**config.mk**
```make
export PLATFORM = ihp-sg13g2
export DESIGN_NAME = perft_line_formatter
export DESIGN_NICKNAME = d
export VERILOG_FILES = /design/src/rtl/perft_fmt_pkg.sv /design/src/rtl/bin2bcd_seq.sv /design/src/rtl/perft_line_formatter.sv
export SDC_FILE = /design/constraint.sdc
export NUM_CORES = 1
export LEC_CHECK = 0
export ABC_AREA = 1
export BUFFER_PORTS_ARGS = -buffer_cell sg13g2_buf_2
export CAP_MARGIN = 0
export CORE_MARGIN = 22
export CORE_UTILIZATION = 38
export CTS_CLUSTER_SIZE = 7
export DETAILED_ROUTE_END_ITERATION = 8
export PLACE_DENSITY = 0.53
export SLEW_MARGIN = 10
export SYNTH_ARGS = -nofsm -noshare
export SYNTH_HDL_FRONTEND = slang
export SYNTH_SLANG_ARGS = --single-unit
```
**constraint.sdc**
```tcl
create_clock -name clk -period 2.2 [get_ports clk]
set_input_delay 0.11 -clock clk [delete_from_list [all_inputs] [get_ports clk]]
set_output_delay 0.11 -clock clk [all_outputs]
set_load 0.005 [all_outputs]
```
**src/rtl/perft_fmt_pkg.sv**
```systemverilog
// rtl/perft_fmt_pkg.sv - shared types, constants and helpers for the perft line formatter
package perft_fmt_pkg;

    typedef enum logic [2:0] {
        ST_IDLE,
        ST_CONVERT,
        ST_PREFIX,
        ST_MOVE,
        ST_SEP,
        ST_DIGIT,
        ST_NL
    } fmt_state_t;

    localparam logic [2:0] PROMO_NONE = 3'd0;
    localparam logic [2:0] PROMO_N    = 3'd1;
    localparam logic [2:0] PROMO_B    = 3'd2;
    localparam logic [2:0] PROMO_R    = 3'd3;
    localparam logic [2:0] PROMO_Q    = 3'd4;

    localparam logic [7:0] ASC_COLON = 8'h3A;
    localparam logic [7:0] ASC_SPACE = 8'h20;
    localparam logic [7:0] ASC_NL    = 8'h0A;
    localparam logic [7:0] ASC_ZERO  = 8'h30;
    localparam logic [7:0] ASC_A     = 8'h61;
    localparam logic [7:0] ASC_ONE   = 8'h31;

    // "\nNodes searched" - the ": " separator is shared with move lines
    localparam int PREFIX_LEN = 15;
    localparam logic [7:0] PREFIX_ROM [PREFIX_LEN] = '{
        8'h0A, "N", "o", "d", "e", "s", " ",
        "s", "e", "a", "r", "c", "h", "e", "d"
    };

    // ceil(node_w * log10(2)) in integer arithmetic (log10(2) ~= 0.30103)
    function automatic int calc_digits(input int node_w);
        return (node_w * 30103 + 99999) / 100000;
    endfunction

    // Promotion suffix letter; codes outside 1..4 have no suffix
    function automatic logic [7:0] promo_char(input logic [2:0] p);
        case (p)
            PROMO_N: return "n";
            PROMO_B: return "b";
            PROMO_R: return "r";
            PROMO_Q: return "q";
            default: return 8'h00;
        endcase
    endfunction

endpackage

```
**src/rtl/bin2bcd_seq.sv**
```systemverilog
// rtl/bin2bcd_seq.sv - iterative double-dabble binary to BCD converter, one bit per cycle
module bin2bcd_seq #(
    parameter int NODE_W = 40,
    parameter int DIGITS = 13
) (
    input  logic                  clk,
    input  logic                  rst_n,
    input  logic                  start,
    input  logic [NODE_W-1:0]     bin_in,
    output logic                  done,
    output logic [4*DIGITS-1:0]   bcd_out
);

    localparam int CNT_W = $clog2(NODE_W + 1);

    logic [NODE_W-1:0]   bin_sr;
    logic [CNT_W-1:0]    cnt;
    logic [4*DIGITS-1:0] bcd_adj;
    logic                adj_msb_unused;

    // Add 3 to every nibble >= 5 ahead of the shift
    always_comb begin
        bcd_adj = bcd_out;
        for (int i = 0; i < DIGITS; i++) begin
            if (bcd_out[4*i +: 4] >= 4'd5)
                bcd_adj[4*i +: 4] = bcd_out[4*i +: 4] + 4'd3;
        end
    end

    // The top bit can never be set for a correctly sized DIGITS
    assign adj_msb_unused = bcd_adj[4*DIGITS-1];

    // Load consumes the first (always trivial) shift; remaining NODE_W-1 shifts follow
    always_ff @(posedge clk or negedge rst_n) begin
        if (!rst_n) begin
            bin_sr  <= '0;
            bcd_out <= '0;
            cnt     <= '0;
            done    <= 1'b0;
        end else if (start) begin
            bin_sr  <= bin_in << 1;
            bcd_out <= {{(4*DIGITS-1){1'b0}}, bin_in[NODE_W-1]};
            cnt     <= CNT_W'(NODE_W - 1);
            done    <= (NODE_W == 1);
        end else if (cnt != '0) begin
            bin_sr  <= bin_sr << 1;
            bcd_out <= {bcd_adj[4*DIGITS-2:0], bin_sr[NODE_W-1]};
            cnt     <= cnt - CNT_W'(1);
            done    <= (cnt == CNT_W'(1));
        end
    end

endmodule

```
**src/rtl/perft_line_formatter.sv**
```systemverilog
// rtl/perft_line_formatter.sv - formats perft move results and totals as ASCII byte lines
module perft_line_formatter
    import perft_fmt_pkg::*;
#(
    parameter int NODE_W = 40,
    parameter int DIGITS = 13
) (
    input  logic              clk,
    input  logic              rst_n,
    input  logic              in_valid,
    output logic              in_ready,
    input  logic [5:0]        in_from,
    input  logic [5:0]        in_to,
    input  logic [2:0]        in_promo,
    input  logic [NODE_W-1:0] in_count,
    input  logic              in_is_total,
    output logic              out_valid,
    input  logic              out_ready,
    output logic [7:0]        out_data,
    output logic              out_last,
    output logic              busy
);

    localparam int IDX_W = $clog2((DIGITS > PREFIX_LEN) ? DIGITS : PREFIX_LEN);
    localparam logic [IDX_W-1:0] LAST_DIGIT  = IDX_W'(DIGITS - 1);
    localparam logic [IDX_W-1:0] LAST_PREFIX = IDX_W'(PREFIX_LEN - 1);

    generate
        if (DIGITS != calc_digits(NODE_W)) begin : g_bad_digits
            $error("DIGITS must equal ceil(NODE_W*log10(2))");
        end
    endgenerate

    fmt_state_t          state, nxt_state;
    logic [IDX_W-1:0]    idx, nxt_idx, dig_start, lz_start;
    logic [5:0]          from_sq, to_sq;
    logic [2:0]          promo;
    logic                is_total;
    logic [4*DIGITS-1:0] bcd;
    logic                conv_done, accept, fire, emit_nxt, has_promo;
    logic [3:0]          cur_digit;
    logic [7:0]          nxt_byte;

    assign in_ready  = (state == ST_IDLE);
    assign busy      = (state != ST_IDLE);
    assign accept    = in_valid && in_ready;
    assign fire      = out_valid && out_ready;
    assign has_promo = (promo >= PROMO_N) && (promo <= PROMO_Q);

    bin2bcd_seq #(.NODE_W(NODE_W), .DIGITS(DIGITS)) u_bin2bcd (
        .clk     (clk),
        .rst_n   (rst_n),
        .start   (accept),
        .bin_in  (in_count),
        .done    (conv_done),
        .bcd_out (bcd)
    );

    // Count of leading zero digits, leaving at least one digit for a zero count
    always_comb begin
        lz_start = LAST_DIGIT;
        for (int i = 0; i < DIGITS; i++) begin
            if (bcd[4*i +: 4] != 4'd0)
                lz_start = IDX_W'(DIGITS - 1 - i);
        end
    end

    // Next state and byte index; emitting states only advance on a handshake
    always_comb begin
        nxt_state = state;
        nxt_idx   = idx;
        case (state)
            ST_IDLE:    if (accept) nxt_state = ST_CONVERT;
            ST_CONVERT: if (conv_done) begin
                nxt_state = is_total ? ST_PREFIX : ST_MOVE;
                nxt_idx   = '0;
            end
            ST_PREFIX:  if (fire) begin
                if (idx == LAST_PREFIX) begin nxt_state = ST_SEP; nxt_idx = '0; end
                else nxt_idx = idx + IDX_W'(1);
            end
            ST_MOVE:    if (fire) begin
                if (idx == (has_promo ? IDX_W'(4) : IDX_W'(3))) begin
                    nxt_state = ST_SEP;
                    nxt_idx   = '0;
                end else nxt_idx = idx + IDX_W'(1);
            end
            ST_SEP:     if (fire) begin
                if (idx == IDX_W'(1)) begin nxt_state = ST_DIGIT; nxt_idx = dig_start; end
                else nxt_idx = idx + IDX_W'(1);
            end
            ST_DIGIT:   if (fire) begin
                if (idx == LAST_DIGIT) nxt_state = ST_NL;
                else nxt_idx = idx + IDX_W'(1);
            end
            ST_NL:      if (fire) nxt_state = ST_IDLE;
            default:    nxt_state = ST_IDLE;
        endcase
    end

    // Byte for the next cycle; digit position counts from the most significant digit
    always_comb begin
        cur_digit = 4'd0;
        for (int i = 0; i < DIGITS; i++) begin
            if (IDX_W'(DIGITS - 1 - i) == nxt_idx)
                cur_digit = bcd[4*i +: 4];
        end
        emit_nxt = 1'b1;
        nxt_byte = 8'h00;
        case (nxt_state)
            ST_PREFIX: nxt_byte = PREFIX_ROM[nxt_idx];
            ST_MOVE: begin
                case (nxt_idx)
                    IDX_W'(0): nxt_byte = ASC_A   + {5'd0, from_sq[2:0]};
                    IDX_W'(1): nxt_byte = ASC_ONE + {5'd0, from_sq[5:3]};
                    IDX_W'(2): nxt_byte = ASC_A   + {5'd0, to_sq[2:0]};
                    IDX_W'(3): nxt_byte = ASC_ONE + {5'd0, to_sq[5:3]};
                    default:   nxt_byte = promo_char(promo);
                endcase
            end
            ST_SEP:   nxt_byte = (nxt_idx == '0) ? ASC_COLON : ASC_SPACE;
            ST_DIGIT: nxt_byte = ASC_ZERO + {4'd0, cur_digit};
            ST_NL:    nxt_byte = ASC_NL;
            default:  emit_nxt = 1'b0;
        endcase
    end

    // FSM state, record capture and registered output byte
    always_ff @(posedge clk or negedge rst_n) begin
        if (!rst_n) begin
            state     <= ST_IDLE;
            idx       <= '0;
            from_sq   <= '0;
            to_sq     <= '0;
            promo     <= PROMO_NONE;
            is_total  <= 1'b0;
            dig_start <= '0;
            out_valid <= 1'b0;
            out_data  <= 8'h00;
            out_last  <= 1'b0;
        end else begin
            state <= nxt_state;
            idx   <= nxt_idx;
            if (accept) begin
                from_sq  <= in_from;
                to_sq    <= in_to;
                promo    <= in_promo;
                is_total <= in_is_total;
            end
            if (state == ST_CONVERT && conv_done)
                dig_start <= lz_start;
            out_valid <= emit_nxt;
            out_data  <= emit_nxt ? nxt_byte : 8'h00;
            out_last  <= (nxt_state == ST_NL);
        end
    end

endmodule

```
==> results of run 1 <==
## sequential cells by signal (all words and copies together) (netlist names)
| signal | cells |
|---|---|
| out_data | 7 |
| u_bin2bcd.bcd_out | 52 |
| to_sq | 6 |
| is_total | 1 |
| u_bin2bcd.bin_sr | 39 |
| idx | 4 |
| out_last | 1 |
| u_bin2bcd.done | 1 |
| dig_start | 4 |
| promo | 3 |
| state | 3 |
| from_sq | 6 |
| u_bin2bcd.cnt | 6 |
| out_valid | 1 |
## synthesized netlist by cell type, types with 9 or more instances
library cell	number	area, um2
inv_1	131	713.1
o21ai_1	121	1098
a22oi_1	51	553.3
nor2_1	86	624.2
nand3_1	70	635.0
a21oi_1	39	353.8
nor2b_1	16	145.2
a21o_1	12	152.4
dfrbpq_1	134	6564
nor3_1	17	154.2
nor2_2	9	97.98
nand2_2	15	163.3
buf_1	28	203.2
nand2_1	184	1335
## final cells by class
type | count | area [um2] | share of cell area
clock buffers | 49 | 1504 | 0.08962
clock inverters | 6 | 32.66 | 0.001946
inverters | 139 | 792.9 | 0.04724
multi-input cells | 648 | 5719 | 0.3408
flip-flops and latches | 134 | 6572 | 0.3916
tie cells | 1 | 7.258 | 0.0004324
repair buffers | 206 | 2156 | 0.1284
## power by group
part | internal, mW | switching (mW)
combinational | 1.48 | 2.48
sequential | 4.87 | 0.495
clock | 2.16 | 0.897
total | 8.51 | 3.87
## repair_timing
item	4_1_cts	5_1_grt
hold buffers	57	0
setup buffers	0	3
endpoints found under the hold margin	58	0
gates resized for setup	0	11
setup endpoints to repair	0	4
## per-layer routing
metal	vias up	GRT usage	routed length (um)
Metal5	-	0	0
Metal1	3694	-	-
Metal2	3106	0.1715	14950
Metal4	0	0.0002433	738
Metal3	113	0.1231	13550
## cells in the final DEF (no fill, tap or decap), drive strengths merged, types with 12 or more instances in the layout
cell type    synthesis  final
nor2b               18     18
a22oi               51     51
a21oi               41     41
a21o                12     12
nand3               70     70
nor3                19     19
inv                139    145
dlygate4sd3          0     57
buf                 37    198
nor2                95     95
dfrbpq             134    134
o21ai              121    121
nand2              199    199
## stage by stage
step | hold WS [ps] | instance area, um2 | util | worst slack (ps) | power, mW
global route | 11.92 | 16780 | 0.4828 | -4.033 | 13.18
floorplan | 207.0 | 13430 | - | 504.4 | 8.198
global placement | 283.8 | 14260 | 0.4103 | 71.68 | 9.211
detailed placement | 287.0 | 14260 | 0.4103 | 54.97 | 9.215
CTS | 34.48 | 16730 | 0.4812 | 41.11 | 12.37
finish | 37.50 | 16780 | 0.4828 | 208.4 | 12.38
## kinds of logic (layout without fill, tap and decap cells)
logic type / after synthesis / after routing / share of synthesized area
simple gates: 411 / 411 / 0.2472
xor+xnor: 4 / 4 / 0.004324
compound gates: 228 / 228 / 0.1661
buf+inv: 176 / 400 / 0.08622
other cells: 1 / 1 / 0.0005405
mux: 5 / 5 / 0.006757
flops: 134 / 134 / 0.4889
## critical path, delay by kind of cell, from the launching register on
kind / cells / cell delay, ps
simple gates: 16 / 1300
buf+inv: 3 / 300
flops: 1 / 180
compound gates: 1 / 90
## path summary, 6_finish.rpt
check | start | end | slack (ps) | cells past startpoint
max | promo[1]$_DFFE_PN0P_ | out_data[1]$_DFF_PN0_ | 210 | 20
min | in_valid | state[0]$_DFF_PN0_ | 40 | 3
max reg2reg | promo[1]$_DFFE_PN0P_ | out_data[1]$_DFF_PN0_ | 210 | 20
min reg2reg | u_bin2bcd.cnt[5]$_DFFE_PN0P_ | u_bin2bcd.cnt[5]$_DFFE_PN0P_ | 290 | 2
max in group asynchronous | rst_n | u_bin2bcd.bcd_out[12]$_DFFE_PN0P_ | 1140 | 5
min in group asynchronous | rst_n | to_sq[4]$_DFFE_PN0P_ | 340 | 2
==> summary.txt, run 1 <==
Run status
  – Status: finished with violations
  – Failing checks: max-fanout violations

Routing
  – Routed wire length: 29.24 mm
  – Vias: a little under 7000
  – First drt pass iteration count: 4
  – Drt wl/cell: ~25 um
  – Residual DRC: 0
  – Vias per cell: roughly 5.8
  – DR iter-0 viols: ~250
  – Post-DRT Antenna Nets: 0

Placed design
  – Port Buf Inserts: 70
  – Placed instance count: roughly 1100
  – Placer Congestion: between 0.5 and 0.6
  – Hpwl dp: around 23 mm

GRT
  – First-pass GRT wire length: 45.82 mm
  – Total congestion overflow: 0
  – Antenna violations before repair: 0
  – GRT Overall Usage: 0.07249
  – Vias in the first global route: 7170
  – Largest net degree at the start of global routing: 17

Clock network
  – H-tree depth: 5
  – Clk buf depth: 3
  – Root Driver: buf_8
  – CTS tree: built
  – CTS sink count: roughly 130
  – Worst-path clk slew: ~30 ps
  – Clock Latency Late Sink: roughly 380 ps
  – TritonCTS Buffers: a little under 50

STA
  – Fmax: roughly 0.5 GHz
  – Setup violations, final: 0
  – Max_slew headroom: 0.8967
  – Max-fanout violation count: 1
  – Worst clock skew: about 24 ps
  – Final Hold Fails: 0
  – Slew @ Worst Pin: approximately 260 ps
  – Final Cycle Share: 0.9053
  – Slew Viols, Final: 0
  – Setup tns final: 0 ps
  – Tmin final: roughly 2000 ps

Floorplan
  – Tap cells: 0
  – Die X: around 230 um
  – Top Ports: a little over 70
  – Cell row count: 49
  – Die footprint: around 54000 um2
  – Starting Density: 0.3863
  – DIE HEIGHT: 232.0 um
  – Core area: ~35000 um2

Critical path
  – CP endpoint kind: flip-flop
  – Setup CP Type: reg -> reg
  – Worst Path Required: 2470 ps
  – CP max stage cell: dfrbpq_1
  – CP Launch Type: flip-flop
  – Largest stage delay on the critical path: between 150 and 200 ps
  – Cell mode on critical path: nand2_1
  – Crit-path max FO: 4
  – Worst path cell trace: inv_1 -> nand2_1 -> nand2_2 -> nand2_1 -> nand2b_1 -> nand4_1 -> nand2_1 -> nand2_2 -> nand2_1 -> nand3_1 -> buf_1 -> nor2_1 -> inv_1 -> o21ai_1 -> nor2_1 -> nand2_1 -> nor2_1 -> nor2_1 -> nor2b_1 -> nand2_1
  – Crit path DAT: roughly 2300 ps

Finish
  – Filler cells: roughly 2100
  – Ant diodes: 0
  – Share of cells above drive strength 1: 0.1479
  – Synthesis-to-layout area growth: 24.98%
  – Nets@finish: between 1000 and 1500
  – Fin cells: around 1200

Yosys
  – Flops & latches, synth: 134
  – Avg Inst Size Synth: roughly 14 um2
  – Mapped cell area: about 13000 um2
  – Primary FF master, synth: dfrbpq_1
  – Mapped Nets: about 1000
  – Register area share after synthesis: 0.4889
  – YS warnings: 1
  – Netlist cell types: 33
  – Mapped Cells: 959

Power and ir drop
  – Maximum VDD drop: ~21 mV
  – Pwr Density: 737.9 nW/um2
  – Pleak: roughly 1200 nW

Job
  – Max-cap violations: 0

Min path
  – HP Class: in -> reg
(Power assumes the default switching activity.)
==> run 2, diff against run 1 <==
--- a/config.mk
+++ b/config.mk
@@ -12,7 +12,7 @@
 export CORE_UTILIZATION = 38
 export CTS_CLUSTER_SIZE = 7
 export DETAILED_ROUTE_END_ITERATION = 8
-export PLACE_DENSITY = 0.53
+export PLACE_DENSITY = 0.55
 export SLEW_MARGIN = 10
 export SYNTH_ARGS = -nofsm -noshare
 export SYNTH_HDL_FRONTEND = slang
==> constraint.sdc (replaced) <==
create_clock -name clk -period 1.6 [get_ports clk]
set_input_delay 0.08 -clock clk [delete_from_list [all_inputs] [get_ports clk]]
set_output_delay 0.08 -clock clk [all_outputs]
set_load 0.005 [all_outputs]
==> run 2 against run 1 <==
Compared with the run above: the flow finishes with violations (max-fanout violations, negative setup slack); utilization is 4.0 points higher; count of clock-buffer cells in the layout up 1; critical path depth down 3; sequential cell count unchanged; sequential power is 38% higher; combinational power is 73% higher; final cell count up 10%; sequential share of layout area shrank 2.9 points; fmax is 10% higher; non-clock buffer count is 118 higher; highest routed layer unchanged.
==> summary.txt, run 2 (synthesized netlist as in run 1, its figures left out) <==
Run status
  – Status: finished with violations
  – Failing checks: max-fanout violations, negative setup slack

STA
  – Final worst-path setup slack: -208.0 ps (-416.4 ps)
  – Final Cycle Share: 1.130 (+0.2247)
  – Slew Viols, Final: 0 (unchanged)
  – Final Hold Fails: 0 (unchanged)
  – Fmax: 0.5531 GHz (+10%)
  – Max-fanout violation count: 1 (unchanged)
  – Max_slew headroom: 0.9049 (+0.008138)
  – Slew @ Worst Pin: 238.6 ps (-20.41 ps)
  – Setup violations, final: 6 (+6)
  – Worst clock skew: 9.834 ps (-13.81 ps)
  – RSZ-0062 raised after global routing: true
  – Tmin final: 1808 ps (-183.6 ps)

Min path
  – HP Class: in -> reg
  – Hold Path Cell Cnt: 4 (+1)

Clock network
  – Root Driver: buf_8
  – Worst-path clk slew: 20 ps (about the same)
  – CTS tree: built
  – CTS sink count: 134 (unchanged)
  – Clock Latency Late Sink: 370 ps (about the same)
  – TritonCTS Buffers: 49 (unchanged)
  – Clk buf depth: 3 (unchanged)
  – H-tree depth: 5 (unchanged)

Power and ir drop
  – Maximum VDD drop: 22.13 mV (+7.2%)
  – Tot Pwr: 18.49 mW (+49%)
  – Pwr Density: 1018 nW/um2 (+38%)
  – Pleak: 1159 nW (-5.9%)

Floorplan
  – DIE HEIGHT: 232.0 um (unchanged)
  – Starting Density: 0.3863 (unchanged)
  – Top Ports: 72 (unchanged)
  – Tap cells: 0 (unchanged)
  – Cell row count: 49 (unchanged)
  – Die footprint: 53820 um2 (unchanged)
  – Core area: 34760 um2 (unchanged)
  – Die X: 232.0 um (unchanged)

Routing
  – Drt wl/cell: 23.66 um (-4.3%)
  – Routed wire length: 30.80 mm (+5.4%)
  – DR iter-0 viols: 289 (+14%)
  – Vias per cell: 5.649 (-3.3%)
  – Post-DRT Antenna Nets: 0 (unchanged)
  – Post-route Metal2 wirelength: 15.97 mm (+6.9%)
  – WL Metal4: 611 um (-17%)
  – Vias: 7355 (+6.4%)
  – Metal3 Routed Length: 14.22 mm (+4.9%)
  – First drt pass iteration count: 4 (unchanged)
  – Max layer used: Metal4
  – Residual DRC: 0 (unchanged)

GRT
  – Largest net degree at the start of global routing: 17 (unchanged)
  – GRT Overall Usage: 0.07720 (+0.004701)
  – Antenna violations before repair: 0 (unchanged)
  – First-pass GRT wire length: 49.12 mm (+7.2%)
  – Total congestion overflow: 0 (unchanged)
  – Vias in the first global route: 7729 (+7.8%)

Finish
  – Storage cell area: 6577 um2 (about the same)
  – Commonest cells after routing, fill and taps aside: nand2_1, buf_1, inv_1
  – Filler cells: 2028 (-1.7%)
  – Commonest non-fill, non-tap cell in the layout: nand2_1
  – Area occupied by multi-input gates: 5908 um2 (+3.3%)
  – Fin cells: 1302 (+10%)
  – Largest registers: u_bin2bcd.bcd_out (52), u_bin2bcd.bin_sr (39), out_data (7)
  – Synthesis-to-layout area growth: 35.24%
  – Share of cells above drive strength 1: 0.2066 (+0.05868)
  – Ant diodes: 0 (unchanged)
  – Max FFs per register: 52 (unchanged)
  – Nets@finish: 1357 (+9.5%)
  – Reg with most FFs: u_bin2bcd.bcd_out

Placed design
  – Hpwl dp: 23.19 mm (+2.0%)
  – Placed instance count: 1162 (+8.8%)
  – Placer Congestion: 0.5305 (+1.5%)
  – Port Buf Inserts: 70 (unchanged)

Critical path
  – CP endpoint kind: flip-flop
  – CP max stage cell: dfrbpq_2
  – Worst path cell trace: buf_1 -> nor3_2 -> nand2b_1 -> nand4_1 -> nand2_1 -> nand2_2 -> nand2_2 -> nand3_1 -> buf_1 -> buf_1 -> buf_1 -> buf_1 -> buf_1 -> nand3_1 -> nand2_1 -> a22oi_1 -> nand2_1
  – Crit path DAT: 2050 ps (-210 ps)
  – CP Launch Type: flip-flop
  – Worst Path Required: 1840 ps (-630 ps)
  – Largest stage delay on the critical path: 210 ps (+30 ps)
  – Reg2Reg Depth: 17 (-15%)
  – Crit-path max FO: 5 (+1)
  – Setup CP Type: reg -> reg
  – Cell mode on critical path: buf_1

Job
  – Max-cap violations: 0 (unchanged)
==> run 2: cell count changes in the layout (fill, tap and decap cells not counted), sizes merged <==
cell  delta
buf    +119
==> run 2: power breakdown <==
group,switching [mW],internal (mW),total (mW)
clock,1.28,2.98,4.26
combinational,3.88,2.96,6.84
sequential,0.692,6.70,7.39
total,5.85,12.6,18.5
==> run 2: cell type report <==
cell class                      count  area share
Inverter                          139     0.04556
Timing Repair Buffer              324      0.1815
Clock inverter                      6    0.001798
Clock buffer                       50     0.08323
Sequential cell                   134      0.3622
Tie cell                            1   0.0003996
Multi-Input combinational cell    648      0.3253
==> run 2: final timing paths <==
kind / startpoint / slack [ps] / endpoint
max: idx[0]$_DFF_PN0_ / -210 / out_data[0]$_DFF_PN0_
min: in_valid / 70 / state[0]$_DFF_PN0_
max reg2reg: idx[0]$_DFF_PN0_ / -210 / out_data[0]$_DFF_PN0_
min reg2reg: u_bin2bcd.cnt[5]$_DFFE_PN0P_ / 290 / u_bin2bcd.cnt[5]$_DFFE_PN0P_
max in group asynchronous: rst_n / 690 / u_bin2bcd.bcd_out[14]$_DFFE_PN0P_
min in group asynchronous: rst_n / 350 / u_bin2bcd.cnt[3]$_DFFE_PN0P_
==> run 2: critical path: cells and delay by family, from the launching register on <==
kind            cells  cell delay (ps)
compound gates      1              100
buf+inv             6              460
flops               1              210
simple gates       10              920
==> run 2: what timing repair did <==
action | 4_1_cts | 5_1_grt
gates cloned | 0 | 0
endpoints found under the hold margin | 58 | 0
pin swaps | 32 | 25
setup buffers | 27 | 10
setup endpoints to repair | 7 | 67
hold buffers | 57 | 0
gates resized for setup | 46 | 39
==> run 2: stage by stage <==
stage	worst slack (ps)	cell area [um2]	setup TNS [ps]	hold WS, ps	utilization
detailed placement	-286.7	15120	-1291	254.0	0.4350
global placement	-247.1	15120	-1118	246.6	0.4350
global route	-365.2	18160	-1821	71.31	0.5224
CTS	-186.5	17980	-746.5	43.07	0.5171
floorplan	-56.67	13430	-80.94	177.0	-
finish	-208.0	18160	-823.6	69.06	0.5224
==> run 2: layer usage <==
layer   vias to the layer above  GRT usage
Metal1                     3934          -
Metal2                     3305     0.1838
Metal3                      116     0.1304
Metal4                        0          0
Metal5                        -          0
==> run 3, diff against run 2 <==
--- a/config.mk
+++ b/config.mk
@@ -13,6 +13,7 @@
 export CTS_CLUSTER_SIZE = 7
 export DETAILED_ROUTE_END_ITERATION = 8
 export PLACE_DENSITY = 0.55
+export RECOVER_POWER = 100
 export SLEW_MARGIN = 10
 export SYNTH_ARGS = -nofsm -noshare
 export SYNTH_HDL_FRONTEND = slang
==> run 3 against run 2 <==
Compared with the run above: the flow still finishes with violations (max-fanout violations, negative setup slack); count of clock-buffer cells in the layout is the same; power shrank 0.21%; register-to-register slack is essentially flat; critical path depth is the same; fmax shrank 0.48%; wire length is essentially flat; first-iteration DRC count grew 1.7%; final area shrank 0.28%; largest power group unchanged.
==> summary.txt, run 3 (synthesized netlist as in run 1, its figures left out) <==
Run status
  – Status: finished with violations
  – Failing checks: max-fanout violations, negative setup slack

STA
  – Slew Viols, Final: 0 (unchanged)
  – Max_slew headroom: 0.9043 (about the same)
  – Worst clock skew: 8.152 ps (-1.681 ps)
  – Final Cycle Share: 1.135 (+0.005398)
  – Min Hold Slack: 65.78 ps (-3.279 ps)
  – Tmin final: 1817 ps (+8.636 ps)
  – Final worst-path setup slack: -216.6 ps (-8.636 ps)
  – Final Hold Fails: 0 (unchanged)
  – Fmax: 0.5505 GHz (-0.48%)
  – RSZ-0062 raised after global routing: true
  – Setup violations, final: 6 (unchanged)
  – Slew @ Worst Pin: 240.0 ps (+1.465 ps)
  – Max-fanout violation count: 1 (unchanged)

Floorplan
  – Tap cells: 0 (unchanged)
  – Starting Density: 0.3863 (unchanged)
  – Die footprint: 53820 um2 (unchanged)
  – DIE HEIGHT: 232.0 um (unchanged)
  – Top Ports: 72 (unchanged)
  – Die X: 232.0 um (unchanged)
  – Core area: 34760 um2 (unchanged)
  – Cell row count: 49 (unchanged)

Clock network
  – Clock Latency Late Sink: 370 ps (about the same)
  – CTS sink count: 134 (unchanged)
  – Root Driver: buf_8
  – Worst-path clk slew: 20 ps (about the same)
  – CTS tree: built
  – H-tree depth: 5 (unchanged)
  – TritonCTS Buffers: 49 (unchanged)
  – Clk buf depth: 3 (unchanged)

Min path
  – Hold path startpoint: in_valid
  – Hold Path Cell Cnt: 4 (unchanged)
  – HP Class: in -> reg
  – Min-Delay Endpoint: state[0]$_DFF_PN0_

Job
  – Max-cap violations: 0 (unchanged)

Finish
  – Filler cells: 2033 (+0.25%)
  – Nets@finish: 1357 (unchanged)
  – Commonest cells after routing, fill and taps aside: nand2_1, buf_1, inv_1, dfrbpq_1, o21ai_1
  – Share of cells above drive strength 1: 0.1928 (-0.01382)
  – Commonest non-fill, non-tap cell in the layout: nand2_1
  – Final instance area: 18110 um2 (-0.28%)
  – Reg with most FFs: u_bin2bcd.bcd_out
  – Synthesis-to-layout area growth: 34.86%
  – Ant diodes: 0 (unchanged)
  – Max FFs per register: 52 (unchanged)
  – Area occupied by multi-input gates: 5900 um2 (-0.12%)
  – Largest registers: u_bin2bcd.bcd_out (52), u_bin2bcd.bin_sr (39), out_data (7)
  – Storage cell area: 6575 um2 (about the same)

Routing
  – DR iter-0 viols: 294 (+1.7%)
  – Drt wl/cell: 23.65 um (about the same)
  – Vias per cell: 5.627 (-0.39%)
  – Residual DRC: 0 (unchanged)
  – Post-DRT Antenna Nets: 0 (unchanged)
  – Routed wire length: 30.79 mm (about the same)
  – First drt pass iteration count: 4 (unchanged)
  – Vias: 7326 (-0.39%)

Power and ir drop
  – Pwr Density: 1019 nW/um2 (about the same)
  – Pleak: 1160 nW (+0.11%)
  – Tot Pwr: 18.45 mW (-0.21%)
  – Maximum VDD drop: 21.61 mV (-2.4%)

GRT
  – GRT Overall Usage: 0.07720 (unchanged)
  – Total congestion overflow: 0 (unchanged)
  – First-pass GRT wire length: 49.12 mm (unchanged)
  – Largest net degree at the start of global routing: 17 (unchanged)
  – Vias in the first global route: 7729 (unchanged)
  – Antenna violations before repair: 0 (unchanged)

Placed design
  – Port Buf Inserts: 70 (unchanged)
  – Placer Congestion: 0.5305 (unchanged)
  – Hpwl dp: 23.19 mm (unchanged)
  – DP Area: 15120 um2 (unchanged)

Critical path
  – CP endpoint kind: flip-flop
  – Reg2Reg Depth: 17 (unchanged)
  – Crit-path max FO: 5 (unchanged)
  – Crit path DAT: 2050 ps (about the same)
  – Reg2reg start: idx[0]$_DFF_PN0_
  – CP Launch Type: flip-flop
  – Worst Path Required: 1840 ps (about the same)
  – R2R Setup Slk: -220 ps (about the same)
  – Setup CP Type: reg -> reg
  – Reg-to-reg critical path endpoint: out_data[0]$_DFF_PN0_
[run 3: cell types whose count changed in the layout (fill, tap and decap cells not counted)]
cell and change:
buf_1 +15, buf_2 -14, buf_8 -1, dfrbpq_1 +1
dfrbpq_2 -1, nand2_1 +2, nand2_2 -2
[run 3: worst max path at each step]
stage / to / slack, ps / startpoint / cells past startpoint
6_report: out_data[0]$_DFF_PN0_ / -220 / idx[0]$_DFF_PN0_ / 17
5_1_grt: out_data[0]$_DFF_PN0_ / -370 / idx[1]$_DFF_PN0_ / 17
4_1_cts: out_data[2]$_DFF_PN0_ / -190 / state[1]$_DFF_PN0_ / 20
3_5_place_dp: out_data[2]$_DFF_PN0_ / -290 / idx[0]$_DFF_PN0_ / 18
3_3_place_gp: out_data[2]$_DFF_PN0_ / -250 / idx[0]$_DFF_PN0_ / 17
2_1_floorplan: out_data[2]$_DFF_PN0_ / -60 / state[0]$_DFF_PN0_ / 20
[run 3: timing repair]
action | 4_1_cts | 5_1_grt
resized for setup | 46 | 39
hold endpoints to repair | 58 | 0
endpoints found under the setup margin | 7 | 67
setup buffers | 27 | 10
pin swaps | 32 | 25
hold buffers | 57 | 0
[run 3: critical path: stages, from the launching register on]
cell and delay [ps]:
dfrbpq_2 210, buf_1 80, nor3_2 110, nand2b_1 100
nand4_1 130, nand2_1 90, nand2_2 60, nand2_2 60
nand3_1 190, buf_1 120, buf_1 60, buf_1 60
buf_1 70, buf_1 70, nand3_1 50, nand2_1 60
a22oi_1 90, nand2_1 70
[run 3: cell type report]
class	count	area share
Sequential cell	134	0.3631
Multi-Input combinational cell	648	0.3258
Timing Repair Buffer	324	0.1797
Clock buffer	50	0.08346
Inverter	139	0.04569
Clock inverter	6	0.001803
Tie cell	1	0.0004008
[run 3: per-layer routing]
metal / track usage / vias up / routed length (um)
Metal5: 0 / - / 38
Metal4: 0 / 2 / 702
Metal3: 0.1304 / 107 / 14150
Metal2: 0.1838 / 3286 / 15900
Metal1: - / 3931 / -
[run 3: report_power, final]
part,switching (mW),internal (mW)
logic,3.88,2.94
clock network,1.27,2.98
registers,0.692,6.70
[run 3: metrics by stage]
stage	instances	utilization	setup TNS, ps	worst slack [ps]
final	1302	0.5210	-856.3	-216.6
after detailed placement	1162	0.4350	-1291	-286.7
after global placement	1162	0.4350	-1118	-247.1
after floorplan	959	-	-80.94	-56.67
after global routing	1302	0.5210	-3962	-365.2
after CTS	1301	0.5171	-746.5	-186.5
